<file path="src/rtl/multicycle_sequencer.sv">
// multicycle_sequencer: multi-cycle control FSM for the single-issue datapath.
// Sequences fetch, decode, execute, data-memory access and writeback, gates
// decoder enables into one-cycle strobes, times out stalled memory handshakes
// and counts retired instructions.
// Optional build macro: SEQ_ILLEGAL_TRAP_EN (illegal opcode halts with illegal_err).
module multicycle_sequencer #(
    parameter int MEM_TIMEOUT = 16,
    parameter int RETIRE_W    = 32
) (
    input  logic                clock,
    input  logic                reset_n,
    input  logic                start,
    output logic                imem_req,
    input  logic                imem_ready,
    output logic                ir_load,
    input  logic [6:0]          opcode,
    input  logic                dec_rf_wr_en,
    input  logic                dec_dmem_wr_en,
    input  logic                branch_cond,
    output logic                dmem_req,
    output logic                dmem_we,
    input  logic                dmem_ready,
    output logic                rf_wr_en,
    output logic                pc_wr_en,
    output logic                pc_target_sel,
    output logic                busy,
    output logic                halted,
    output logic                timeout_err,
    output logic                illegal_err,
    output logic [RETIRE_W-1:0] retired,
    output logic [2:0]          state
);

    // Wait counter only needs to reach MEM_TIMEOUT; keep at least one bit.
    localparam int WAIT_W = (MEM_TIMEOUT > 1) ? $clog2(MEM_TIMEOUT + 1) : 1;
    localparam logic [WAIT_W:0] WAIT_LIM = (WAIT_W + 1)'(MEM_TIMEOUT);

    localparam logic [6:0] OP_R      = 7'b0110011;
    localparam logic [6:0] OP_I      = 7'b0010011;
    localparam logic [6:0] OP_J      = 7'b1101111;
    localparam logic [6:0] OP_U      = 7'b0110111;
    localparam logic [6:0] OP_B      = 7'b1100011;
    localparam logic [6:0] OP_S      = 7'b0100011;
    localparam logic [6:0] OP_LOAD   = 7'b0000011;
    localparam logic [6:0] OP_SYSTEM = 7'b1110011;

    typedef enum logic [2:0] {
        S_IDLE      = 3'd0,
        S_FETCH     = 3'd1,
        S_DECODE    = 3'd2,
        S_EXECUTE   = 3'd3,
        S_MEM       = 3'd4,
        S_WRITEBACK = 3'd5,
        S_HALT      = 3'd6
    } state_e;

    // C_NOP covers any opcode outside the recognised classes.
    typedef enum logic [2:0] {
        C_R, C_I, C_J, C_U, C_B, C_S, C_LOAD, C_NOP
    } cls_e;

    state_e                state_q, state_d;
    cls_e                  cls_q, cls_d;
    logic [WAIT_W-1:0]     wait_q, wait_d;
    logic [WAIT_W:0]       wait_inc;
    logic                  wait_expired;
    logic [RETIRE_W-1:0]   retired_q, retired_d;
    logic                  to_q, to_d;
`ifdef SEQ_ILLEGAL_TRAP_EN
    logic                  ill_q, ill_d;
`endif

    function automatic cls_e classify(input logic [6:0] op);
        cls_e c;
        case (op)
            OP_R:    c = C_R;
            OP_I:    c = C_I;
            OP_J:    c = C_J;
            OP_U:    c = C_U;
            OP_B:    c = C_B;
            OP_S:    c = C_S;
            OP_LOAD: c = C_LOAD;
            default: c = C_NOP;
        endcase
        return c;
    endfunction

    // Next-state, counters and all outputs from the registered state.
    always_comb begin
        state_d   = state_q;
        cls_d     = cls_q;
        wait_d    = wait_q;
        retired_d = retired_q;
        to_d      = to_q;
`ifdef SEQ_ILLEGAL_TRAP_EN
        ill_d     = ill_q;
`endif
        wait_inc     = {1'b0, wait_q} + 1'b1;
        // Ready on the limit cycle is checked first by the callers, so it wins.
        wait_expired = (MEM_TIMEOUT > 0) && (wait_inc == WAIT_LIM);

        imem_req      = (state_q == S_FETCH);
        dmem_req      = (state_q == S_MEM);
        dmem_we       = (state_q == S_MEM) && (cls_q == C_S) && dec_dmem_wr_en;
        busy          = (state_q != S_IDLE) && (state_q != S_HALT);
        halted        = (state_q == S_HALT);
        state         = state_q;
        ir_load       = 1'b0;
        rf_wr_en      = 1'b0;
        pc_wr_en      = 1'b0;
        pc_target_sel = 1'b0;

        case (state_q)
            S_IDLE: begin
                if (start) begin
                    state_d = S_FETCH;
                    wait_d  = '0;
                end
            end
            S_FETCH: begin
                if (imem_ready) begin
                    ir_load = 1'b1;
                    state_d = S_DECODE;
                    wait_d  = '0;
                end else if (wait_expired) begin
                    state_d = S_HALT;
                    to_d    = 1'b1;
                end else begin
                    wait_d = wait_inc[WAIT_W-1:0];
                end
            end
            S_DECODE: begin
                cls_d = classify(opcode);
                if (opcode == OP_SYSTEM) begin
                    state_d = S_HALT;
`ifdef SEQ_ILLEGAL_TRAP_EN
                end else if (classify(opcode) == C_NOP) begin
                    state_d = S_HALT;
                    ill_d   = 1'b1;
`endif
                end else begin
                    state_d = S_EXECUTE;
                end
            end
            S_EXECUTE: begin
                if ((cls_q == C_LOAD) || (cls_q == C_S)) begin
                    state_d = S_MEM;
                    wait_d  = '0;
                end else begin
                    state_d = S_WRITEBACK;
                end
            end
            S_MEM: begin
                if (dmem_ready) begin
                    state_d = S_WRITEBACK;
                    wait_d  = '0;
                end else if (wait_expired) begin
                    state_d = S_HALT;
                    to_d    = 1'b1;
                end else begin
                    wait_d = wait_inc[WAIT_W-1:0];
                end
            end
            S_WRITEBACK: begin
                rf_wr_en      = dec_rf_wr_en &&
                                ((cls_q == C_R) || (cls_q == C_I) || (cls_q == C_J) ||
                                 (cls_q == C_U) || (cls_q == C_LOAD));
                pc_wr_en      = 1'b1;
                pc_target_sel = (cls_q == C_J) || ((cls_q == C_B) && branch_cond);
                retired_d     = retired_q + 1'b1;
                state_d       = S_FETCH;
                wait_d        = '0;
            end
            S_HALT: begin
                state_d = S_HALT;
            end
            default: begin
                state_d = S_IDLE;
            end
        endcase
    end

    // State and bookkeeping registers; reset is asynchronous so a stuck handshake can always be aborted.
    always_ff @(posedge clock or negedge reset_n) begin
        if (!reset_n) begin
            state_q   <= S_IDLE;
            cls_q     <= C_NOP;
            wait_q    <= '0;
            retired_q <= '0;
            to_q      <= 1'b0;
`ifdef SEQ_ILLEGAL_TRAP_EN
            ill_q     <= 1'b0;
`endif
        end else begin
            state_q   <= state_d;
            cls_q     <= cls_d;
            wait_q    <= wait_d;
            retired_q <= retired_d;
            to_q      <= to_d;
`ifdef SEQ_ILLEGAL_TRAP_EN
            ill_q     <= ill_d;
`endif
        end
    end

    assign retired     = retired_q;
    assign timeout_err = to_q;
`ifdef SEQ_ILLEGAL_TRAP_EN
    assign illegal_err = ill_q;
`else
    assign illegal_err = 1'b0;
`endif

endmodule

</file>
<file path="config.mk">
export PLATFORM = asap7
export DESIGN_NAME = multicycle_sequencer
export DESIGN_NICKNAME = d
export VERILOG_FILES = /design/src/rtl/multicycle_sequencer.sv
export SDC_FILE = /design/constraint.sdc
export NUM_CORES = 1
export LEC_CHECK = 0
export BUFFER_PORTS_ARGS = -buffer_cell BUFx2_ASAP7_75t_R
export CORE_MARGIN = 2.5
export CORE_UTILIZATION = 48
export CORNER = WC
export DETAILED_ROUTE_END_ITERATION = 7
export GPL_ROUTABILITY_DRIVEN = 1
export PLACE_DENSITY = 0.72
export SLEW_MARGIN = 20
export SYNTH_ARGS = -nofsm -noshare
export SYNTH_HDL_FRONTEND = slang
export SYNTH_SLANG_ARGS = --single-unit
</file>
<file path="constraint.sdc">
# times in ps, capacitances in fF
create_clock -name clock -period 635 [get_ports clock]
set_input_delay 63.5 -clock clock [delete_from_list [all_inputs] [get_ports clock]]
set_output_delay 63.5 -clock clock [all_outputs]
set_load 5 [all_outputs]
</file>
==> qor_table.md, run 1 <==
| Step | Quantity | Value |
|---|---|---|
| worst setup path | Req. time, crit path | 692 ps |
| placement | Routability cong. | 0.5644 |
| min path | Hold Path Class | in -> async |
| detailed routing | Routed WL per cell | 1.838 microns |
| placement | Cell area after placement | 45.34 sq um |
| synth | Most area-consuming cells after synthesis | DFFASRHQNx1_ASAP7_75t_R 44%, XNOR2x2_ASAP7_75t_R 11%, INVx1_ASAP7_75t_R 5.9%, OR4x1_ASAP7_75t_R 4.9%, OR3x1_ASAP7_75t_R 4.4% |
| floorplan | Core region area | 76.05 sq um |
| pwr | Maximum VDD drop | 0.001603 V |
| floorplan | Floorplan die height | 13.86 microns |
| timing | Slew margin rel. | 36.00% |
| floorplan | Die width | 13.86 microns |
| clocking | Post-CTS setup repair buffer count | 0 |
| worst setup path | Crit start category | register |
| timing | Setup repair after global routing missed its margin | no |
| pwr | Pwr dens | 3984 nW/um^2 |
| layout | Multi-input gate area | 18.01 sq um |
| global routing | Via count of the first global-routing pass | 2589 |
| global routing | Overall Global Routing Usage | 5.061% |
| worst setup path | Critical path endpoint category | register |
| detailed routing | First drt pass iteration count | 2 |
| placement | Number of buffers added on ports | 59 |
| clocking | Clock slew seen by the registers of the worst setup and hold paths | 72 ps |
| pwr | Internal power contribution | 0.00009914 W |
| timing | Final worst-path setup slack | 98.04 ps |
| timing | Setup TNS Final | 0 ps |
| detailed routing | Vias per std cell | 6.268 |
| layout | Filler Cell Count | 445 |
| synth | Warning count from the yosys run | 1 |
| clocking | TritonCTS clock tree | built |
| synth | Register area share after synthesis | 44.26% |
| synth | Average instance area after synthesis | 0.1406 sq um |
| layout | Nets | 387 |
| clocking | Post_cts resized | 0 |
| detailed routing | Iter 0 DRT Violations | 92 |
| clocking | CTS Buffer Depth | 2 |
| layout | Sequential cell area | 16.68 sq um |
| clocking | Cts bufs inserted | 5 |
| synth | Post-synthesis async set-or-reset flop share | 100.0% |
| clocking | Hold buffer count at cts | 0 |
| layout | Final standard cell utilization of the core | 60.39% |
| worst setup path | Critical path fanouts, max | 16 |
| timing | Achievable Freq | 1862 MHz |
| timing | Skew final | 12.89 ps |
| synth | Number of distinct library cells after synthesis | 29 |
| pwr | Clock power share | 16.3% |
| timing | Hold Violations, Final | 0 |
| global routing | First-pass GRT wire length | 1.300 mm |
| floorplan | Starting utilization of the core area | 49.56% |
| synth | Post-synth top flop | DFFASRHQNx1_ASAP7_75t_R |
| pwr | Part of the power in combinational logic | 50.2% |
| timing | Final clock period utilization by the worst path | 84.56% |
| floorplan | Number of I/O pins | 61 |
| timing | Actual transition at the worst max-transition pin | 204.8 ps |
| worst setup path | CP cell instances | OR5x1 -> OR3x1 -> OR5x1 -> OR3x1 -> XNOR2x2 |
| clocking | Clock insertion delay at the later pin of the skew report | 87 ps |
| layout | Antenna diodes | 0 |
| run status | Result of the run | completed |
| placement | HPWL after detailed placement | 658.6 microns |
| pwr | Net switching share of the total power | 45.55% |
| clocking | Deepest level of the CTS H-tree | 2 |
| placement | Placement Setup Slack | 105.6 ps |
| synth | Synthesized cell area | 37.69 sq um |
| synth | Most used standard cells in the synthesized netlist | 51 x INVx1_ASAP7_75t_R, 44 x DFFASRHQNx1_ASAP7_75t_R, 26 x XNOR2x2_ASAP7_75t_R, 19 x OR3x1_ASAP7_75t_R, 18 x OR4x1_ASAP7_75t_R |
| detailed routing | Remaining number of nets flagged by the antenna check after routing | 0 |
| layout | Signed area change from the synthesized netlist to the final layout | 21.86% |
| synth | FF+latch count, synth | 44 |
| worst setup path | CP arrival | 594 ps |
| floorplan | Site row count | 32 |
| detailed routing | Vias after detailed routing | 2739 |
| layout | Fraction of layout instances using a drive strength above 1 | 32.98% |
| pwr | Reg power frac | 33.5% |
| global routing | Global-route congestion overflow total | 0 |
| worst setup path | WS Path Type | reg -> reg |
| timing | Final slew viol count | 0 |
| clocking | Root cell of the clock tree | BUFx2_ASAP7_75t_R |
| layout | Final instance area | 45.93 sq um |
| pwr | Switching Power | 0.00008335 W |
| synth | Share of the synthesized area in the top cell type | 44.26% |
| detailed routing | DRC viols | 0 |
| timing | Final min period | 537.0 ps |
| clocking | Clk sink count | 44 |
| detailed routing | Detailed Route WL | 803 microns |
| worst setup path | Depth of the most critical reg-to-reg path | 5 |
| worst setup path | Critical path's largest stage delay | 121 ps |
| pwr | Static leakage | 487.6 nW |
| worst setup path | Library cell contributing the largest single delay on the critical path | DFFASRHQNx1_ASAP7_75t_R |
| synth | Yosys top cell by area | DFFASRHQNx1_ASAP7_75t_R |
| global routing | Pin count of the biggest net entering global routing | 29 |
| synth | Most instantiated library cell after synthesis | INVx1_ASAP7_75t_R |
| floorplan | Area of the die | 192.1 sq um |
| flow run | Max-Cap Viols | 0 |
| timing | Number of endpoints failing setup at the final stage | 0 |
| synth | Post-synthesis cell count | 268 |
==> stage by stage <==
step / hold slack [ps] / instances / total power [W]
2_1_floorplan: 20.66 / 311 / 0.0001387
4_1_cts: 4.456 / 437 / 0.0001841
6_report: 4.207 / 437 / 0.0001830
3_3_place_gp: 81.93 / 429 / 0.0001544
5_1_grt: 4.876 / 437 / 0.0001910
3_5_place_dp: 81.85 / 429 / 0.0001550
==> critical path, delay by kind of cell, from the launching register on <==
kind	cells	cell delay, ps
AND/OR/NAND/NOR	4	343
flip-flops	1	121
XOR/XNOR	1	44
==> layout make-up <==
| class | instances | area share, % |
|---|---|---|
| inverter | 51 | 4.857 |
| tie | 45 | 4.286 |
| clock inverter | 3 | 0.4762 |
| multi-input combinational | 162 | 39.21 |
| clock buffer | 5 | 0.7937 |
| sequential | 44 | 36.32 |
| tap | 64 | 4.063 |
| timing repair buffer | 63 | 10.00 |
==> path summary, 6_finish.rpt <==
kind,startpoint,slack [ps],end
min,reset_n,4,wait_q[4]$_DFFE_PN0P_
min in group clock,opcode[2],22,cls_q[0]$_DFFE_PN1P_
max reg2reg,retired[1]$_DFFE_PN0P_,98,retired[20]$_DFFE_PN0P_
min reg2reg,timeout_err$_DFFE_PN0P_,79,timeout_err$_DFFE_PN0P_
max,retired[1]$_DFFE_PN0P_,98,retired[20]$_DFFE_PN0P_
max in group asynchronous,reset_n,477,retired[14]$_DFFE_PN0P_
==> layer usage <==
metal | track usage, % | vias to the layer above | wire (microns)
M1 | - | 1056 | -
M2 | 10.52 | 1494 | 294
M3 | 10.12 | 155 | 397
M4 | 2.868 | 34 | 90
M5 | 1.160 | 0 | 20
M6 | 0 | 0 | 0
M7 | 0 | - | 0
==> power groups by stage <==
stage	Combinational, W	Sequential [W]	Clock, W
after floorplan	0.0000769	0.0000618	0
after global placement	0.0000919	0.0000625	0
after detailed placement	0.0000921	0.0000628	0
after CTS	0.0000925	0.0000614	0.0000302
after global routing	0.0000969	0.0000621	0.0000319
final	0.0000919	0.0000613	0.0000297
==> cell families (layout without fill, tap and decap cells) <==
group           count (synthesis)  in the layout  share of synthesized area [%]
simple gates                   94             94                          23.75
buf+inv                        60            122                          7.737
flops                          44             44                          44.26
compound gates                 37             37                          10.72
xor+xnor                       31             31                          13.31
other cells                     2             45                         0.2321
==> flip-flops by register name (all words and copies together), names as in the netlist <==
register     flops
timeout_err      1
state            3
cls_q            3
wait_q           5
retired         32
==> layout by cell type (no fill, tap or decap) <==
master | synthesis | final
XNOR2x1_ASAP7_75t_R | 3 | 3
NAND2x1_ASAP7_75t_R | 6 | 6
AND2x2_ASAP7_75t_R | 7 | 7
NOR2x1_ASAP7_75t_R | 10 | 10
AO32x1_ASAP7_75t_R | 1 | 1
XOR2x2_ASAP7_75t_R | 2 | 2
AOI21x1_ASAP7_75t_R | 4 | 4
AO21x1_ASAP7_75t_R | 12 | 12
OA211x2_ASAP7_75t_R | 2 | 2
BUFx2_ASAP7_75t_R | 7 | 68
AO22x1_ASAP7_75t_R | 1 | 1
INVx1_ASAP7_75t_R | 51 | 51
OR3x1_ASAP7_75t_R | 19 | 19
AND4x1_ASAP7_75t_R | 5 | 5
OAI21x1_ASAP7_75t_R | 6 | 6
TIELOx1_ASAP7_75t_R | 1 | 1
NOR3x1_ASAP7_75t_R | 1 | 1
OA21x2_ASAP7_75t_R | 6 | 6
OR4x1_ASAP7_75t_R | 18 | 18
DFFASRHQNx1_ASAP7_75t_R | 44 | 44
TIEHIx1_ASAP7_75t_R | 1 | 44
INVx3_ASAP7_75t_R | 0 | 3
AND5x1_ASAP7_75t_R | 1 | 1
AOI22x1_ASAP7_75t_R | 3 | 3
AND3x1_ASAP7_75t_R | 8 | 8
OR2x2_ASAP7_75t_R | 9 | 9
OR5x1_ASAP7_75t_R | 10 | 10
AO221x1_ASAP7_75t_R | 2 | 2
XNOR2x2_ASAP7_75t_R | 26 | 26
Power figures use the tool's default switching activity.
==> run 2: changes to the inputs <==
==> constraint.sdc (replaced) <==
# times in ps, capacitances in fF
create_clock -name clock -period 520 [get_ports clock]
set_input_delay 52 -clock clock [delete_from_list [all_inputs] [get_ports clock]]
set_output_delay 52 -clock clock [all_outputs]
set_load 5 [all_outputs]
==> qor_table.md, run 2 (synthesized netlist as in run 1, its figures left out) <==
| Step | Quantity | Value |
|---|---|---|
| global routing | Global-route congestion overflow total | 0 |
| global routing | M3 Usage GRT | 10.17% |
| worst setup path | CP cell instances | OR5x1 -> OR3x1 -> OR5x1 -> OR5x1 -> XNOR2x1 |
| timing | Actual transition at the worst max-transition pin | 208.3 ps |
| clocking | Clock slew seen by the registers of the worst setup and hold paths | 61 ps |
| clocking | Clk sink count | 44 |
| detailed routing | DRC viols | 0 |
| worst setup path | Critical path fanouts, max | 10 |
| worst setup path | Critical path endpoint category | register |
| pwr | Part of the power in combinational logic | 50.7% |
| floorplan | Site row count | 32 |
| timing | Setup repair after global routing missed its margin | no |
| layout | Most frequent cells in the layout | 78 x BUFx2_ASAP7_75t_R, 50 x INVx1_ASAP7_75t_R, 44 x DFFASRHQNx1_ASAP7_75t_R, 44 x TIEHIx1_ASAP7_75t_R, 26 x XNOR2x2_ASAP7_75t_R |
| clocking | Cts bufs inserted | 5 |
| global routing | Via count of the first global-routing pass | 2633 |
| worst setup path | Req. time, crit path | 572 ps |
| timing | Final clock period utilization by the worst path | 96.04% |
| clocking | Root cell of the clock tree | BUFx2_ASAP7_75t_R |
| timing | Skew final | 9.516 ps |
| placement | Routability cong. | 0.5863 |
| global routing | Most congested layer reported by global routing | M3 |
| detailed routing | Vias after detailed routing | 2772 |
| clocking | TritonCTS clock tree | built |
| timing | Achievable Freq | 2002 MHz |
| worst setup path | Critical path's largest stage delay | 114 ps |
| global routing | Overall Global Routing Usage | 4.970% |
| layout | Signed area change from the synthesized netlist to the final layout | 23.71% |
| detailed routing | Vias per std cell | 6.229 |
| layout | Nets | 395 |
| pwr | Reg power frac | 32.3% |
| timing | Setup TNS Final | 0 ps |
| min path | Hold Path Class | in -> async |
| detailed routing | First drt pass iteration count | 4 |
| clocking | Clock insertion delay at the later pin of the skew report | 80 ps |
| clocking | CTS Buffer Depth | 2 |
| worst setup path | Crit start category | register |
| timing | Hold Violations, Final | 0 |
| pwr | Pwr dens | 4882 nW/um^2 |
| worst setup path | Cell type group with the largest total delay on the critical path | simple AND/OR/NAND/NOR gates |
| floorplan | Floorplan die height | 13.86 microns |
| layout | Commonest non-fill, non-tap cell in the layout | BUFx2_ASAP7_75t_R |
| floorplan | Core region area | 76.05 sq um |
| pwr | Clock power share | 17.0% |
| placement | HPWL after detailed placement | 670.4 microns |
| detailed routing | Iter 0 DRT Violations | 59 |
| pwr | Total Power | 0.0002276 W |
| worst setup path | Library cell contributing the largest single delay on the critical path | DFFASRHQNx1_ASAP7_75t_R |
| placement | Number of buffers added on ports | 59 |
| global routing | First-pass GRT wire length | 1.275 mm |
| floorplan | Starting utilization of the core area | 49.56% |
| worst setup path | R2R setup slack | 21 ps |
| floorplan | Die width | 13.86 microns |
| run status | Result of the run | completed |
| global routing | GR M4 Demand/Resource | 2.827% |
| pwr | Static leakage | 501.3 nW |
| clocking | Hold buffer count at cts | 0 |
| detailed routing | Routed WL per cell | 1.825 microns |
| worst setup path | Depth of the most critical reg-to-reg path | 5 |
| timing | Final min period | 499.4 ps |
| global routing | M2 Track Usage GR | 9.978% |
| timing | Number of endpoints failing setup at the final stage | 0 |
| timing | Slew margin rel. | 34.90% |
| pwr | Switching Power | 0.00009872 W |
| flow run | Max-Cap Viols | 0 |
| clocking | Post-CTS setup repair buffer count | 0 |
| worst setup path | Origin of the worst setup path | retired[3]$_DFFE_PN0P_ |
| layout | Fraction of layout instances using a drive strength above 1 | 34.65% |
| timing | Final slew viol count | 0 |
| worst setup path | Most common cell type on the critical path | OR5x1_ASAP7_75t_R |
| detailed routing | Remaining number of nets flagged by the antenna check after routing | 0 |
| detailed routing | Detailed Route WL | 812 microns |
| layout | Antenna diodes | 0 |
| floorplan | Area of the die | 192.1 sq um |
| pwr | Internal power contribution | 0.0001284 W |
| pwr | Maximum VDD drop | 0.001629 V |
| worst setup path | CP arrival | 552 ps |
| worst setup path | WS Path Type | reg -> reg |
| layout | Largest register FFs | 32 |
| worst setup path | Reg-to-reg startpoint | retired[3]$_DFFE_PN0P_ |
| worst setup path | Crit path buf inv count | 0 |
| floorplan | Number of I/O pins | 61 |
| global routing | Pin count of the biggest net entering global routing | 31 |
| clocking | Deepest level of the CTS H-tree | 2 |
| pwr | Net switching share of the total power | 43.37% |
| worst setup path | Capturing point of the worst reg2reg path | retired[24]$_DFFE_PN0P_ |
run 2: area by class of cell:
type / count / area, sq um
Inverter: 51 / 2.245
Multi-Input combinational cell: 162 / 18.01
Clock buffer: 8 / 0.6853
Fill cell: 472 / 29.42
Tap cell: 64 / 1.866
Tie cell: 45 / 1.968
Timing Repair Buffer: 71 / 5.176
Sequential cell: 44 / 16.68
run 2: per-stage QoR:
step / area [sq um] / worst slack [ps] / instances / util, % / hold WS [ps]
finish: 46.63 / 20.57 / 445 / 61.31 / 1.497
global route: 46.63 / 12.25 / 445 / 61.31 / 1.639
CTS: 46.61 / 13.72 / 445 / 61.29 / 0.6646
detailed placement: 45.93 / 29.57 / 437 / 60.39 / 83.06
global placement: 45.93 / 33.46 / 437 / 60.39 / 81.56
floorplan: 39.57 / 46.45 / 311 / - / 9.158
run 2: metal layers:
| metal | part of all wire, % | routed length (microns) | vias up |
|---|---|---|---|
| M6 | 0 | 0 | 0 |
| M2 | 36 | 290 | 1506 |
| M7 | 0 | 0 | - |
| M3 | 49 | 400 | 163 |
| M5 | 3.4 | 28 | 0 |
| M4 | 11 | 93 | 33 |
| M1 | - | - | 1070 |
run 2: timing repair:
action | 4_1_cts | 5_1_grt
endpoints found under the hold margin | 0 | 0
endpoints found under the setup margin | 0 | 1
gates resized for setup | 0 | 1
run 2: power by group through the flow:
stage | Sequential, W | Combinational (W) | Clock (W)
4_1_cts | 0.0000735 | 0.000116 | 0.0000397
3_5_place_dp | 0.0000754 | 0.000116 | 0
5_1_grt | 0.0000743 | 0.000121 | 0.0000423
6_report | 0.0000735 | 0.000115 | 0.0000388
2_1_floorplan | 0.0000755 | 0.0000938 | 0
3_3_place_gp | 0.0000751 | 0.000115 | 0
run 2: worst max-delay path by stage:
stage	slack (ps)	endpoint	depth (start not counted)
2_1_floorplan	46	retired[29]$_DFFE_PN0P_	5
3_3_place_gp	33	retired[24]$_DFFE_PN0P_	5
3_5_place_dp	30	retired[24]$_DFFE_PN0P_	5
4_1_cts	14	dmem_we	5
5_1_grt	12	retired[24]$_DFFE_PN0P_	5
6_report	21	retired[24]$_DFFE_PN0P_	5
==> run 3: changes to the inputs <==
--- a/config.mk
+++ b/config.mk
@@ -6,7 +6,7 @@
 export NUM_CORES = 1
 export LEC_CHECK = 0
 export BUFFER_PORTS_ARGS = -buffer_cell BUFx2_ASAP7_75t_R
-export CORE_MARGIN = 2.5
+export CORE_MARGIN = 1
 export CORE_UTILIZATION = 48
 export CORNER = WC
 export DETAILED_ROUTE_END_ITERATION = 7
==> qor_table.md, run 3 (synthesized netlist as in run 1, its figures left out) <==
| Step | Quantity | Value |
|---|---|---|
| run status | Result of the run | completed |
| timing | Slew margin rel. | 34.22% |
| detailed routing | Vias per std cell | 6.298 |
| clocking | Cts bufs inserted | 5 |
| global routing | Via count of the first global-routing pass | 2657 |
| worst setup path | Critical path's largest stage delay | 115 ps |
| pwr | Static leakage | 503.3 nW |
| detailed routing | DRC viols | 0 |
| min path | Instance count along the most critical hold path | 3 |
| timing | Final min period | 500.9 ps |
| layout | Commonest non-fill, non-tap cell in the layout | BUFx2_ASAP7_75t_R |
| worst setup path | Req. time, crit path | 577 ps |
| detailed routing | First drt pass iteration count | 3 |
| clocking | Clk sink count | 44 |
| layout | Final standard cell utilization of the core | 61.45% |
| worst setup path | Depth of the most critical reg-to-reg path | 5 |
| placement | HPWL after detailed placement | 570.1 microns |
| layout | Signed area change from the synthesized netlist to the final layout | 23.99% |
| pwr | Part of the power in combinational logic | 50.0% |
| min path | Hold Path Class | in -> reg |
| worst setup path | Critical path endpoint category | register |
| clocking | Root cell of the clock tree | BUFx2_ASAP7_75t_R |
| worst setup path | CP cell instances | OR5x1 -> OR3x1 -> OR5x1 -> OR5x1 -> XNOR2x1 |
| floorplan | Die width | 10.86 microns |
| floorplan | Core region area | 76.05 sq um |
| global routing | Overall Global Routing Usage | 7.430% |
| worst setup path | Crit path buf inv count | 0 |
| worst setup path | Reg-to-reg startpoint | retired[3]$_DFFE_PN0P_ |
| timing | Actual transition at the worst max-transition pin | 210.5 ps |
| worst setup path | CP arrival | 558 ps |
| clocking | Post-CTS setup repair buffer count | 0 |
| timing | Skew final | 10.87 ps |
| pwr | Total Power | 0.0002291 W |
| detailed routing | Vias after detailed routing | 2809 |
| pwr | Internal power contribution | 0.0001290 W |
| detailed routing | Remaining number of nets flagged by the antenna check after routing | 0 |
| worst setup path | Library cell contributing the largest single delay on the critical path | DFFASRHQNx1_ASAP7_75t_R |
| flow run | Max-Cap Viols | 0 |
| clocking | Clock slew seen by the registers of the worst setup and hold paths | 59 ps |
| detailed routing | Routed WL per cell | 1.608 microns |
| timing | Final clock period utilization by the worst path | 96.33% |
| min path | Hold EP | cls_q[0]$_DFFE_PN1P_ |
| pwr | Net switching share of the total power | 43.48% |
| layout | Filler Cell Count | 429 |
| worst setup path | Capturing point of the worst reg2reg path | retired[24]$_DFFE_PN0P_ |
| worst setup path | Cell type group with the largest total delay on the critical path | simple AND/OR/NAND/NOR gates |
| worst setup path | Most common cell type on the critical path | OR5x1_ASAP7_75t_R |
| layout | Nets | 396 |
| global routing | Pin count of the biggest net entering global routing | 31 |
| floorplan | Starting utilization of the core area | 49.56% |
| detailed routing | Iter 0 DRT Violations | 67 |
| clocking | Deepest level of the CTS H-tree | 2 |
| clocking | TritonCTS clock tree | built |
| worst setup path | WS Path Type | reg -> reg |
| floorplan | Floorplan die height | 10.86 microns |
| floorplan | Site row count | 32 |
| clocking | Clock insertion delay at the later pin of the skew report | 83 ps |
| layout | Fraction of layout instances using a drive strength above 1 | 34.82% |
| layout | Most frequent cells in the layout | 78 x BUFx2_ASAP7_75t_R, 50 x INVx1_ASAP7_75t_R, 44 x DFFASRHQNx1_ASAP7_75t_R, 44 x TIEHIx1_ASAP7_75t_R, 26 x XNOR2x2_ASAP7_75t_R |
| floorplan | Number of I/O pins | 61 |
| placement | Number of buffers added on ports | 59 |
| timing | Hold Violations, Final | 0 |
| layout | Antenna diodes | 0 |
| pwr | Maximum VDD drop | 0.002360 V |
| clocking | CTS Buffer Depth | 2 |
| layout | Largest register FFs | 32 |
| worst setup path | R2R setup slack | 19 ps |
| placement | Routability cong. | 0.5727 |
| timing | Final slew viol count | 0 |
| min path | Start point of the worst hold path | opcode[2] |
| pwr | Switching Power | 0.00009962 W |
| pwr | Clock power share | 17.9% |
| global routing | First-pass GRT wire length | 1.182 mm |
| timing | Achievable Freq | 1996 MHz |
| timing | Setup TNS Final | 0 ps |
| pwr | Reg power frac | 32.1% |
| detailed routing | Detailed Route WL | 717 microns |
| pwr | Pwr dens | 4903 nW/um^2 |
| timing | Setup repair after global routing missed its margin | no |
| worst setup path | Critical path fanouts, max | 10 |
| timing | Number of endpoints failing setup at the final stage | 0 |
| global routing | Global-route congestion overflow total | 0 |
| worst setup path | Crit start category | register |
| floorplan | Area of the die | 118.0 sq um |
-- run 3: changes by cell type in the layout (fill, tap and decap cells not counted) --
cell                delta
BUFx8_ASAP7_75t_R      -1
BUFx10_ASAP7_75t_R     +1
INVx3_ASAP7_75t_R      +1
-- run 3: final cells by class --
type                            count  area [sq um]  share of cell area, %
Tap cell                           64         1.866                  3.994
Inverter                           51         2.245                  4.805
Multi-Input combinational cell    162         18.01                  38.53
Sequential cell                    44         16.68                  35.69
Clock buffer                        7        0.6415                  1.373
Tie cell                           45         1.968                  4.212
Clock inverter                      1       0.07290                 0.1560
Timing Repair Buffer               72         5.249                  11.23
-- run 3: per-layer routing --
metal | track usage (%) | vias up | routed length (microns)
M1 | - | 1073 | -
M2 | 15.94 | 1531 | 260
M3 | 15.59 | 172 | 368
M4 | 2.541 | 33 | 65
M5 | 2.083 | 0 | 23
M6 | 0 | 0 | 0
M7 | 0 | - | 0
-- run 3: power groups by stage --
stage                     clock network, W  registers [W]   logic, W
final                            0.0000411      0.0000735   0.000114
after global placement                   0      0.0000751   0.000114
after global routing             0.0000440      0.0000742   0.000120
after CTS                        0.0000417      0.0000735   0.000115
after detailed placement                 0      0.0000753   0.000114
after floorplan                          0      0.0000755  0.0000938
-- run 3: worst register-to-register path, stage by stage, from the launching register on --
cell                     delay, ps
DFFASRHQNx1_ASAP7_75t_R        115
OR5x1_ASAP7_75t_R               78
OR3x1_ASAP7_75t_R               79
OR5x1_ASAP7_75t_R               99
OR5x1_ASAP7_75t_R               86
XNOR2x1_ASAP7_75t_R             22
-- run 3: stage by stage --
step	hold slack, ps	instances	worst slack, ps	instance area, sq um
2_1_floorplan	9.158	311	46.45	39.57
3_3_place_gp	81.70	437	34.27	45.93
3_5_place_dp	82.42	437	25.18	45.93
4_1_cts	11.46	446	11.58	46.71
5_1_grt	8.539	446	6.903	46.73
6_report	15.12	446	19.10	46.73
-- run 3: how the worst max path moves through the flow --
| stage | cells past startpoint | to | slack [ps] | from |
|---|---|---|---|---|
| final | 5 | retired[24]$_DFFE_PN0P_ | 19 | retired[3]$_DFFE_PN0P_ |
| after global routing | 5 | retired[24]$_DFFE_PN0P_ | 7 | retired[3]$_DFFE_PN0P_ |
| after CTS | 5 | dmem_we | 12 | state[2]$_DFFE_PN0P_ |
| after detailed placement | 5 | retired[24]$_DFFE_PN0P_ | 25 | retired[3]$_DFFE_PN0P_ |
| after global placement | 5 | retired[24]$_DFFE_PN0P_ | 34 | retired[3]$_DFFE_PN0P_ |
| after floorplan | 5 | retired[29]$_DFFE_PN0P_ | 46 | retired[5]$_DFFE_PN0P_ |
-- run 3: timing repair --
item / CTS / global route
endpoints found under the hold margin: 12 / 0
hold buffers: 1 / 0
resized for setup: 0 / 1
endpoints found under the setup margin: 0 / 1
